**src/rtl/clk_div_if.sv**
```systemverilog
// Control/status bundle between a clock-divider client and clk_div_ctrl.
// The client (master) drives the run controls; the divider (slave) drives status.
interface clk_div_if #(
    parameter int unsigned CNT_W = 16,
    parameter int unsigned RUN_W = 16
);
    logic             start;
    logic             stop;
    logic [CNT_W-1:0] half_period;
    logic [RUN_W-1:0] num_cycles;
    logic             clk_out;
    logic             tick;
    logic             busy;
    logic             done;
    logic [RUN_W-1:0] cycles_done;

    modport master (
        output start, stop, half_period, num_cycles,
        input  clk_out, tick, busy, done, cycles_done
    );

    modport slave (
        input  start, stop, half_period, num_cycles,
        output clk_out, tick, busy, done, cycles_done
    );
endinterface

```
**src/rtl/clk_div_ctrl.sv**
```systemverilog
// Programmable clock-enable controller: divided clock plus rising-edge tick,
// for a fixed number of output periods or free-running.
module clk_div_ctrl #(
    parameter int unsigned CNT_W = 16,
    parameter int unsigned RUN_W = 16
) (
    input logic      clk,
    input logic      rst,
    clk_div_if.slave bus
);

    typedef enum logic [1:0] {StIdle, StRun, StDone} state_e;

    state_e           state_q, state_d;
    logic [CNT_W-1:0] hp_q, hp_d;
    logic [RUN_W-1:0] nl_q, nl_d;
    logic [CNT_W-1:0] half_cnt_q, half_cnt_d;
    logic [RUN_W-1:0] cycles_q, cycles_d;
    logic             clk_out_q, clk_out_d;
    logic             tick_q, tick_d;
    logic [CNT_W-1:0] hp_eff;

    // A programmed half period of zero behaves as one.
    assign hp_eff = (bus.half_period == '0) ? CNT_W'(1) : bus.half_period;

    always_comb begin
        state_d    = state_q;
        hp_d       = hp_q;
        nl_d       = nl_q;
        half_cnt_d = half_cnt_q;
        cycles_d   = cycles_q;
        clk_out_d  = clk_out_q;
        tick_d     = 1'b0;

        unique case (state_q)
            StIdle, StDone: begin
                if (bus.stop) begin
                    state_d   = StIdle;
                    clk_out_d = 1'b0;
                end else if (bus.start) begin
                    state_d    = StRun;
                    hp_d       = hp_eff;
                    nl_d       = bus.num_cycles;
                    half_cnt_d = '0;
                    cycles_d   = '0;
                    clk_out_d  = 1'b0;
                end
            end
            StRun: begin
                if (bus.stop) begin
                    state_d   = StIdle;
                    clk_out_d = 1'b0;
                end else if (half_cnt_q == hp_q - CNT_W'(1)) begin
                    half_cnt_d = '0;
                    clk_out_d  = ~clk_out_q;
                    if (!clk_out_q) begin
                        tick_d   = 1'b1;
                        cycles_d = cycles_q + RUN_W'(1);
                    end else if (nl_q != '0 && cycles_q == nl_q) begin
                        // Falling edge after the last requested period.
                        state_d = StDone;
                    end
                end else begin
                    half_cnt_d = half_cnt_q + CNT_W'(1);
                end
            end
            default: begin
                state_d   = StIdle;
                clk_out_d = 1'b0;
            end
        endcase
    end

    always_ff @(posedge clk or posedge rst) begin
        if (rst) begin
            state_q    <= StIdle;
            hp_q       <= CNT_W'(1);
            nl_q       <= '0;
            half_cnt_q <= '0;
            cycles_q   <= '0;
            clk_out_q  <= 1'b0;
            tick_q     <= 1'b0;
        end else begin
            state_q    <= state_d;
            hp_q       <= hp_d;
            nl_q       <= nl_d;
            half_cnt_q <= half_cnt_d;
            cycles_q   <= cycles_d;
            clk_out_q  <= clk_out_d;
            tick_q     <= tick_d;
        end
    end

    assign bus.clk_out     = clk_out_q;
    assign bus.tick        = tick_q;
    assign bus.busy        = (state_q == StRun);
    assign bus.done        = (state_q == StDone);
    assign bus.cycles_done = cycles_q;

endmodule
```
**src/flat_wrapper.sv**
```systemverilog
// flat-port wrapper written by rule: the top's interface ports become plain ports
module clk_div_ctrl_flat 
#(
    parameter int unsigned CNT_W = 16,
    parameter int unsigned RUN_W = 16
)
  (clk, rst, bus_start, bus_stop, bus_half_period, bus_num_cycles, bus_clk_out, bus_tick, bus_busy, bus_done, bus_cycles_done);
  clk_div_if #(.CNT_W(CNT_W), .RUN_W(RUN_W)) bus_i ();
  input logic clk;
  input logic rst;
  input wire logic [$bits(bus_i.start)-1:0] bus_start;
  input wire logic [$bits(bus_i.stop)-1:0] bus_stop;
  input wire logic [$bits(bus_i.half_period)-1:0] bus_half_period;
  input wire logic [$bits(bus_i.num_cycles)-1:0] bus_num_cycles;
  output wire logic [$bits(bus_i.clk_out)-1:0] bus_clk_out;
  output wire logic [$bits(bus_i.tick)-1:0] bus_tick;
  output wire logic [$bits(bus_i.busy)-1:0] bus_busy;
  output wire logic [$bits(bus_i.done)-1:0] bus_done;
  output wire logic [$bits(bus_i.cycles_done)-1:0] bus_cycles_done;
  assign bus_i.start = bus_start;
  assign bus_i.stop = bus_stop;
  assign bus_i.half_period = bus_half_period;
  assign bus_i.num_cycles = bus_num_cycles;
  assign bus_clk_out = bus_i.clk_out;
  assign bus_tick = bus_i.tick;
  assign bus_busy = bus_i.busy;
  assign bus_done = bus_i.done;
  assign bus_cycles_done = bus_i.cycles_done;
  clk_div_ctrl #(.CNT_W(CNT_W), .RUN_W(RUN_W)) u_core (.clk(clk), .rst(rst), .bus(bus_i));
endmodule
```
**config.mk**
```make
export PLATFORM = asap7
export DESIGN_NAME = clk_div_ctrl_flat
export DESIGN_NICKNAME = d
export VERILOG_FILES = /design/src/rtl/clk_div_if.sv /design/src/rtl/clk_div_ctrl.sv /design/src/flat_wrapper.sv
export SDC_FILE = /design/constraint.sdc
export NUM_CORES = 1
export LEC_CHECK = 0
export BUFFER_PORTS_ARGS = -buffer_cell BUFx2_ASAP7_75t_R
export CAP_MARGIN = 20
export CORE_MARGIN = 1.5
export CORE_UTILIZATION = 62
export CORNER = BC
export DETAILED_ROUTE_END_ITERATION = 10
export PLACE_DENSITY = 0.87
export SETUP_SLACK_MARGIN = 30.0
export SLEW_MARGIN = 25
export SYNTH_ARGS = -nofsm -noshare
export SYNTH_HDL_FRONTEND = slang
export SYNTH_SLANG_ARGS = --single-unit
```
**constraint.sdc**
```tcl
# times in ps, capacitances in fF
create_clock -name clk -period 820 [get_ports clk]
set_input_delay 41 -clock clk [delete_from_list [all_inputs] [get_ports clk]]
set_output_delay 41 -clock clk [all_outputs]
set_load 5 [all_outputs]
```
==> results of run 1 <==
cell families after synthesis:
group | synth area share [%]
buffers and inverters | 6.028
and+or+nand+nor | 26.64
other | 0.06956
AOI/OAI and AO/OA | 18.11
DFF | 40.99
xor gates and xnor gates | 8.161
through the flow:
stage | worst slack (ps) | hold WS [ps]
4_1_cts | 458.8 | 4.816
3_5_place_dp | 462.1 | 45.24
2_1_floorplan | 529.4 | 41.79
3_3_place_gp | 466.9 | 44.02
5_1_grt | 443.5 | 3.272
6_report | 454.0 | 5.552
cell type report:
type | count | area share [%]
inverter | 47 | 2.886
tap | 72 | 2.927
sequential | 68 | 35.93
tie | 68 | 4.146
clock inverter | 5 | 0.8740
timing repair buffer | 55 | 5.589
clock buffer | 11 | 1.260
multi-input combinational | 312 | 46.38
power by group:
| part | internal [uW] | total (uW) | switching, uW |
|---|---|---|---|
| Sequential | 162 | 218 | 56.1 |
| Combinational | 139 | 268 | 129 |
| Clock | 25.6 | 73.6 | 48.0 |
registers in the layout, summed over array words and instances (netlist names):
name and flops:
u_core.half_cnt_q 16, u_core.bus.tick 1, u_core.hp_q 16, u_core.state_q 2, u_core.bus.clk_out 1, u_core.bus.cycles_done 16
u_core.nl_q 16
synth_stat cells (13+ instances only):
| cell type | instances |
|---|---|
| AND2x2 | 15 |
| AND3x1 | 24 |
| AND4x1 | 14 |
| AO21x1 | 23 |
| BUFx2 | 13 |
| DFFASRHQNx1 | 68 |
| INVx1 | 47 |
| NAND2x1 | 40 |
| NOR2x1 | 18 |
| OA21x2 | 36 |
| OAI21x1 | 13 |
| OR3x1 | 19 |
| XNOR2x2 | 16 |
| XOR2x2 | 16 |
worst max-delay path, cell delays in order, from the launching register on:
cell and delay [ps]:
DFFASRHQNx1 59, AND4x2 52, AND4x1 31, AO32x1 22, OR2x2 17, AND4x1 20, AO21x1 81, AND2x2 42
AO21x2 18
final timing paths:
check | slack (ps) | endpoint
worst min register to register | 45 | u_core.half_cnt_q[1]$_DFFE_PP0P_
worst max-delay path | 454 | u_core.bus.cycles_done[15]$_DFFE_PP0P_
min in group asynchronous | 40 | u_core.nl_q[1]$_DFFE_PP0P_
max in group asynchronous | 696 | u_core.hp_q[0]$_DFFE_PP1P_
worst min-delay path | 6 | u_core.nl_q[2]$_DFFE_PP0P_
worst max register to register | 454 | u_core.bus.cycles_done[15]$_DFFE_PP0P_
metal layers:
| metal | global-route usage [%] | up-vias | routed length, um |
|---|---|---|---|
| M1 | - | 1716 | - |
| M2 | 23.45 | 2530 | 462 |
| M3 | 17.34 | 438 | 602 |
| M4 | 2.607 | 44 | 177 |
| M5 | 1.974 | 0 | 32 |
| M6 | 0 | 0 | 0 |
| M7 | 0 | - | 0 |
==> results.cfg, run 1 <==
[die]
core_um2 = 97.63
start_util_pct = 64.41
fp.dieH_um = 13.07
rows = 36
die-width_um = 13.07
die_area_um2 = 170.9
io_pins = 56

[cells_and_area]
multi_input_area_um2 = 33.27
finalInstanceArea_um2 = 71.73
fin_util_pct = 73.48
seqCellArea_um2 = 25.78
n_antenna_cell = 0
syn2layout_area_growth_pct = 14.07
mostFrequentLayoutCells = DFFASRHQNx1, TIEHIx1, BUFx2, INVx1, NAND2x1
drive_gt1_share_pct = 31.45
layout.nets = 597
stdcell_count = 638
fillers = 513

[power_and_ir_drop]
leakagePower_uw = 0.03590
ir_drop_mv = 2.584
power_uw = 559.3
power.density_mw_per_mm2 = 7797

[yosys]
syn_area_um2 = 62.88
yosysWarnings = 1
async_flop_share_pct = 100.0
syn_area_per_cell_um2 = 0.1404
ys.flop_type = DFFASRHQNx1
yosys-top-cells-area = DFFASRHQNx1, OA21x2, NAND2x1
synth_top_cell_by_area = DFFASRHQNx1
synth_top_area_share_pct = 40.99
ys_types = 38
syn_inst = 448
ys_seq_area_share_pct = 40.99
ys_seq_elements = 68

[drt]
drt_pass1_iterations = 4
drtIter0Drc = 230
avgRoutedWirePerCell_um = 1.998
routed_wl_mm = 1.275
ant_nets = 0
dr_total_vias = 4728
drc_errors = 0
viasPerCell = 7.411

[sta]
setup_viol = 0
period_minus_slack_ps = 366.0
hold_violations = 0
worst_pin_slew_ps = 228.5
period_share_pct = 44.63
max-slew-margin-rel_pct = 28.59
timing.fmax_ghz = 2.732
skew_ps = 5.598
rsz0062_at_grt = no
setup_tns_ps = 0
maxSlewViolCount = 0

[worst_setup_path]
reg2regPathDepth = 8
cp.arrival_ps = 400
critPathLaunch = u_core.hp_q[0]$_DFFE_PP1P_
cp_max_fo = 24
setup.worst_path.start_class = register
required_ps = 854
timing.rr.start = u_core.hp_q[0]$_DFFE_PP1P_
path_class = register to register
end_kind = register

[clock_network]
post_cts_resized = 0
clkLatencyLatePin_ps = 48
cts_tree = built
ctsHoldBuffers = 0
clk_pin_slew_ps = 27
clockBufferDepth = 2
cts-root-buf = BUFx2
htree_levels = 3
cts_setup_buffers = 0
cts_sinks = 68
cts_buffers = 9

[global_route]
overflow = 0
grt_pass1_wl_mm = 2.040
grt_max_degree = 69
grt_usage_pct = 9.233
grt_pass1_vias = 4126

[place]
placement.cell_area_um2 = 70.20
hpwlAfterDp_um = 981.8
io_buffers = 55
placed_cells = 622
gp_congestion = 0.5744

[min_path]
hp-class = input pin to register
min_from = bus_num_cycles[2]
worstHoldPathCells = 2

[run]
drv_cap = 0

[run_status]
status = finished clean
No activity file was read; power rests on OpenSTA's default activity.
==> run 2, diff against run 1 <==
CORE_UTILIZATION = 59   (was 62)
PLACE_DENSITY = 0.84   (was 0.87)
clock period = 362 ps   (was 820 ps; I/O delays follow)
==> results.cfg, run 2 (synthesis gave the netlist of run 1 again) <==
[drt]
avgRoutedWirePerCell_um = 2.045
routed_wl_mm = 1.423
dr_total_vias = 4933
drt_pass1_iterations = 4
wl_m2_um = 490
drc_errors = 0
drtIter0Drc = 140
dr_wl_m4_um = 192
viasPerCell = 7.088
ant_nets = 0
m3_length_um = 691

[worst_setup_path]
cp.arrival_ps = 356
setup.worst_path.start_class = register
timing.rr.start = u_core.state_q[0]$_DFFE_PP0P_
slowest_stage = DFFASRHQNx1
path_class = register to register
crit_path_frequent_cell = OR5x1
r2r_slack_ps = 39
critPathLaunch = u_core.state_q[0]$_DFFE_PP0P_
worst-path-buf-inv = 0
cp_max_fo = 13
crit_chain = NAND2x2 > OA21x2 > OR5x1 > OR4x1 > OR5x1 > OR5x1 > XOR2x2 > AND2x4
reg2regPathDepth = 8
end_kind = register
required_ps = 395
worstReg2RegEnd = u_core.half_cnt_q[15]$_DFFE_PP0P_
crit_cells = 8
crit_family = simple AND/OR/NAND/NOR gates
crit_end = u_core.half_cnt_q[15]$_DFFE_PP0P_
cpPeakStageDelay_ps = 58

[global_route]
grt_usage_pct = 9.764
overflow = 0
grt_max_degree = 45
grt_pass1_wl_mm = 2.249
grt_pass1_vias = 4465

[clock_network]
clockBufferDepth = 2
cts_buffers = 9
cts_setup_buffers = 0
clkLatencyLatePin_ps = 46
cts_sinks = 68
cts-root-buf = BUFx2
clk_pin_slew_ps = 22
cts_tree = built
htree_levels = 3

[die]
start_util_pct = 61.35
die-width_um = 13.32
rows = 37
io_pins = 56
die_area_um2 = 177.5
core_um2 = 102.5
fp.dieH_um = 13.32

[cells_and_area]
syn2layout_area_growth_pct = 20.61
mostFrequentLayoutCells = BUFx2, DFFASRHQNx1, TIEHIx1, INVx1, NAND2x1
drive_gt1_share_pct = 37.62
layout.nets = 656
fillers = 493
n_antenna_cell = 0
final_common_cell = BUFx2

[sta]
holdWs_ps = 3.811
hold_violations = 0
period_minus_slack_ps = 323.2
skew_ps = 4.115
maxSlewViolCount = 0
timing.fmax_ghz = 3.094
setup_tns_ps = 0
max-slew-margin-rel_pct = 50.63
rsz0062_at_grt = no
worst_pin_slew_ps = 158.0
period_share_pct = 89.29
setup_viol = 0

[power_and_ir_drop]
ir_drop_mv = 6.606
power.density_mw_per_mm2 = 16840
leakagePower_uw = 0.03859

[run_status]
status = finished clean

[place]
hpwlAfterDp_mm = 1.021
gp_congestion = 0.5790
io_buffers = 55

[min_path]
min_from = bus_start
hp-class = input pin to register

[run]
drv_cap = 0
-- run 2: changes by cell type in the layout (fill, tap and decap cells not counted) --
cell and change:
BUFx2 +53, BUFx3 +4, BUFx6f +1, BUFx8 +1, CKINVDCx5p33 -1, INVx3 -1, INVx4 -1
-- run 2: through the flow --
stage	util, %	setup slack, ps	cell area (um^2)	std cells	total power, uW
after floorplan	-	71.44	65.81	515	1033
after CTS	73.78	41.44	75.63	693	1268
after global placement	69.03	50.79	70.76	629	1095
final	74.00	38.76	75.85	696	1277
after detailed placement	69.03	44.89	70.76	629	1106
after global routing	74.00	31.78	75.85	696	1317
-- run 2: area by class of cell --
class                           count  area (um^2)  share of cell area [%]
Multi-Input combinational cell    312        33.27                   43.87
Sequential cell                    68        25.78                   33.99
Timing Repair Buffer              114        8.442                   11.13
Tie cell                           68        2.974                   3.922
Tap cell                           74        2.158                   2.845
Inverter                           47        2.070                   2.730
Clock buffer                       11        1.006                   1.326
Clock inverter                      2       0.1458                  0.1922
-- run 2: worst min-delay path by stage --
stage	endpoint	slack (ps)	cells past startpoint
3_5_place_dp	u_core.nl_q[2]$_DFFE_PP0P_	35	2
6_report	u_core.state_q[1]$_DFFE_PP0P_	4	4
3_3_place_gp	u_core.nl_q[2]$_DFFE_PP0P_	35	2
4_1_cts	u_core.hp_q[14]$_DFFE_PP0P_	0.5	3
5_1_grt	u_core.state_q[1]$_DFFE_PP0P_	1	4
2_1_floorplan	u_core.hp_q[4]$_DFFE_PP0P_	23	1
-- run 2: worst register-to-register path: stages (launching register included) --
cell	delay [ps]
DFFASRHQNx1	58
NAND2x2	21
OA21x2	21
OR5x1	45
OR4x1	39
OR5x1	45
OR5x1	40
XOR2x2	28
AND2x4	13
-- run 2: routing by layer --
layer  GRT usage (%)  vias to the layer above  part of all wire (%)
M7                 0                        -                     0
M6                 0                        0                 0.070
M5             2.826                        2                   3.3
M4             2.706                       48                    13
M3             19.30                      418                    49
M2             22.95                     2634                    34
M1                 -                     1831                     -
-- run 2: report_power, final --
part / total [uW] / switching, uW / internal [uW]
logic: 631 / 303 / 328
registers: 490 / 124 / 366
clock network: 156 / 95.7 / 60.7
total: 1280 / 522 / 755
-- run 2: what timing repair did --
item | 4_1_cts | 5_1_grt
resized for setup | 0 | 0
endpoints found under the hold margin | 30 | 3
hold buffers | 51 | 3
==> run 3, diff against run 2 <==
--- a/config.mk
+++ b/config.mk
@@ -9,2 +9,3 @@
 export CAP_MARGIN = 20
+export CORE_ASPECT_RATIO = 1.5
 export CORE_MARGIN = 1.5
==> constraint.sdc (replaced) <==
# times in ps, capacitances in fF
create_clock -name clk -period 362 [get_ports clk]
set_input_delay 72.4 -clock clk [delete_from_list [all_inputs] [get_ports clk]]
set_output_delay 72.4 -clock clk [all_outputs]
set_load 5 [all_outputs]
==> results.cfg, run 3 (synthesis gave the netlist of run 1 again) <==
[power_and_ir_drop]
power_uw = 1345
power_report.internal_total_uw = 808.5
switching_share_pct = 39.88
p_comb_share_pct = 46.1
power.switching_uw = 536.3
power.density_mw_per_mm2 = 18280
clockPowerShare_pct = 17.2
leakagePower_uw = 0.03740
pwr-share-seq_pct = 36.7
ir_drop_mv = 4.396

[worst_setup_path]
worstReg2RegEnd = u_core.bus.cycles_done[0]$_DFFE_PP0P_
r2r_slack_ps = 51
critPathLaunch = u_core.hp_q[1]$_DFFE_PP0P_
crit_end = u_core.bus.cycles_done[0]$_DFFE_PP0P_
setup.worst_path.start_class = register
cp.arrival_ps = 345
crit_chain = AND4x2 > AND4x1 > AO32x1 > OR2x2 > AND4x1 > AO21x1 > BUFx6f > AND2x2 > AO21x1
reg2regPathDepth = 9
cpPeakStageDelay_ps = 59
path_class = register to register
cp_max_fo = 24
timing.rr.start = u_core.hp_q[1]$_DFFE_PP0P_
required_ps = 395
end_kind = register
slowest_stage = DFFASRHQNx1

[sta]
setup_tns_ps = 0
rsz0062_at_grt = no
worst_pin_slew_ps = 106.8
skew_ps = 3.082
period_minus_slack_ps = 311.5
setup_viol = 0
timing.fmax_ghz = 3.211
period_share_pct = 86.04
finalWorstSetupSlack_ps = 50.55
max-slew-margin-rel_pct = 66.61
hold_violations = 0
maxSlewViolCount = 0

[place]
pre_cts_ws_ps = 31.66
hpwlAfterDp_mm = 1.085
gp_congestion = 0.5890
io_buffers = 55

[clock_network]
clk_pin_slew_ps = 18
post_cts_resized = 0
htree_levels = 3
cts_setup_buffers = 0
cts_sinks = 68
cts_buffers = 9
clkLatencyLatePin_ps = 47
clockBufferDepth = 2
ctsHoldBuffers = 0
cts_tree = built
cts-root-buf = BUFx4

[drt]
avgRoutedWirePerCell_um = 2.036
dr_total_vias = 4652
drc_errors = 0
drt_pass1_iterations = 3
viasPerCell = 6.975
drtIter0Drc = 167
ant_nets = 0
routed_wl_mm = 1.358

[min_path]
hp-class = input pin to register
min_from = bus_num_cycles[9]

[global_route]
grt_pass1_vias = 4505
grt_max_degree = 40
overflow = 0
grt_usage_pct = 9.215
grt_pass1_wl_mm = 2.161

[die]
die-width_um = 11.43
rows = 46
die_area_um2 = 178.8
fp.dieH_um = 15.64
core_um2 = 104.0
start_util_pct = 60.49
io_pins = 56

[cells_and_area]
n_antenna_cell = 0
mostFrequentLayoutCells = DFFASRHQNx1, TIEHIx1, BUFx2, INVx1, NAND2x1
drive_gt1_share_pct = 32.52
syn2layout_area_growth_pct = 17.02
layout.nets = 606

[run_status]
status = finished clean

[run]
drv_cap = 0
-- run 3: changes by cell type in the layout (fill, tap and decap cells not counted) --
cell and delta:
BUFx3 +4, BUFx4 +9, INVx4 +3, BUFx8 -2, BUFx12 +3, BUFx2 -63, INVx3 -1
-- run 3: worst max-delay path, delay by kind of cell, from the launching register on --
kind / cells / cell delay (ps)
AOI/OAI and AO/OA: 3 / 56
DFF: 1 / 59
buffers and inverters: 1 / 22
and+or+nand+nor: 5 / 153
-- run 3: worst min path at each step --
stage | endpoint | slack, ps | cells past startpoint
final | u_core.nl_q[9]$_DFFE_PP0P_ | 37 | 2
after global placement | u_core.half_cnt_q[1]$_DFFE_PP0P_ | 44 | 1
after detailed placement | u_core.half_cnt_q[1]$_DFFE_PP0P_ | 44 | 1
after floorplan | u_core.half_cnt_q[1]$_DFFE_PP0P_ | 42 | 1
after global routing | u_core.nl_q[9]$_DFFE_PP0P_ | 35 | 2
after CTS | u_core.nl_q[9]$_DFFE_PP0P_ | 37 | 2
-- run 3: through the flow --
step | cell area (um^2) | util (%) | instances | hold WS [ps]
final | 73.59 | 70.79 | 667 | 37.46
after global routing | 73.59 | 70.79 | 667 | 35.01
after CTS | 73.59 | 70.79 | 667 | 37.13
after detailed placement | 71.63 | 68.91 | 651 | 43.82
after global placement | 71.63 | 68.91 | 651 | 43.93
after floorplan | 65.81 | - | 515 | 41.79
-- run 3: power groups by stage --
stage,combinational (uW),clock (uW),sequential (uW)
after detailed placement,614,0,500
after global routing,643,239,500
final,621,231,493
after CTS,617,231,493
after global placement,606,0,497
after floorplan,561,0,472
-- run 3: per-layer routing --
metal  vias up  GRT usage, %  routed length [um]
M5           0         4.250                  75
M2        2547         16.12                 399
M4          54         1.556                 106
M7           -             0                   0
M1        1734             -                   -
M6           0             0                   0
M3         317         22.34                 777
-- run 3: area by class of cell --
type                            count  area, um^2
Inverter                           47       2.070
Tie cell                           68       2.974
Clock inverter                      4      0.3353
Sequential cell                    68       25.78
Multi-Input combinational cell    312       33.27
Fill cell                         552       30.37
Clock buffer                       12       1.618
Tap cell                           92       2.683
Timing Repair Buffer               64       4.855
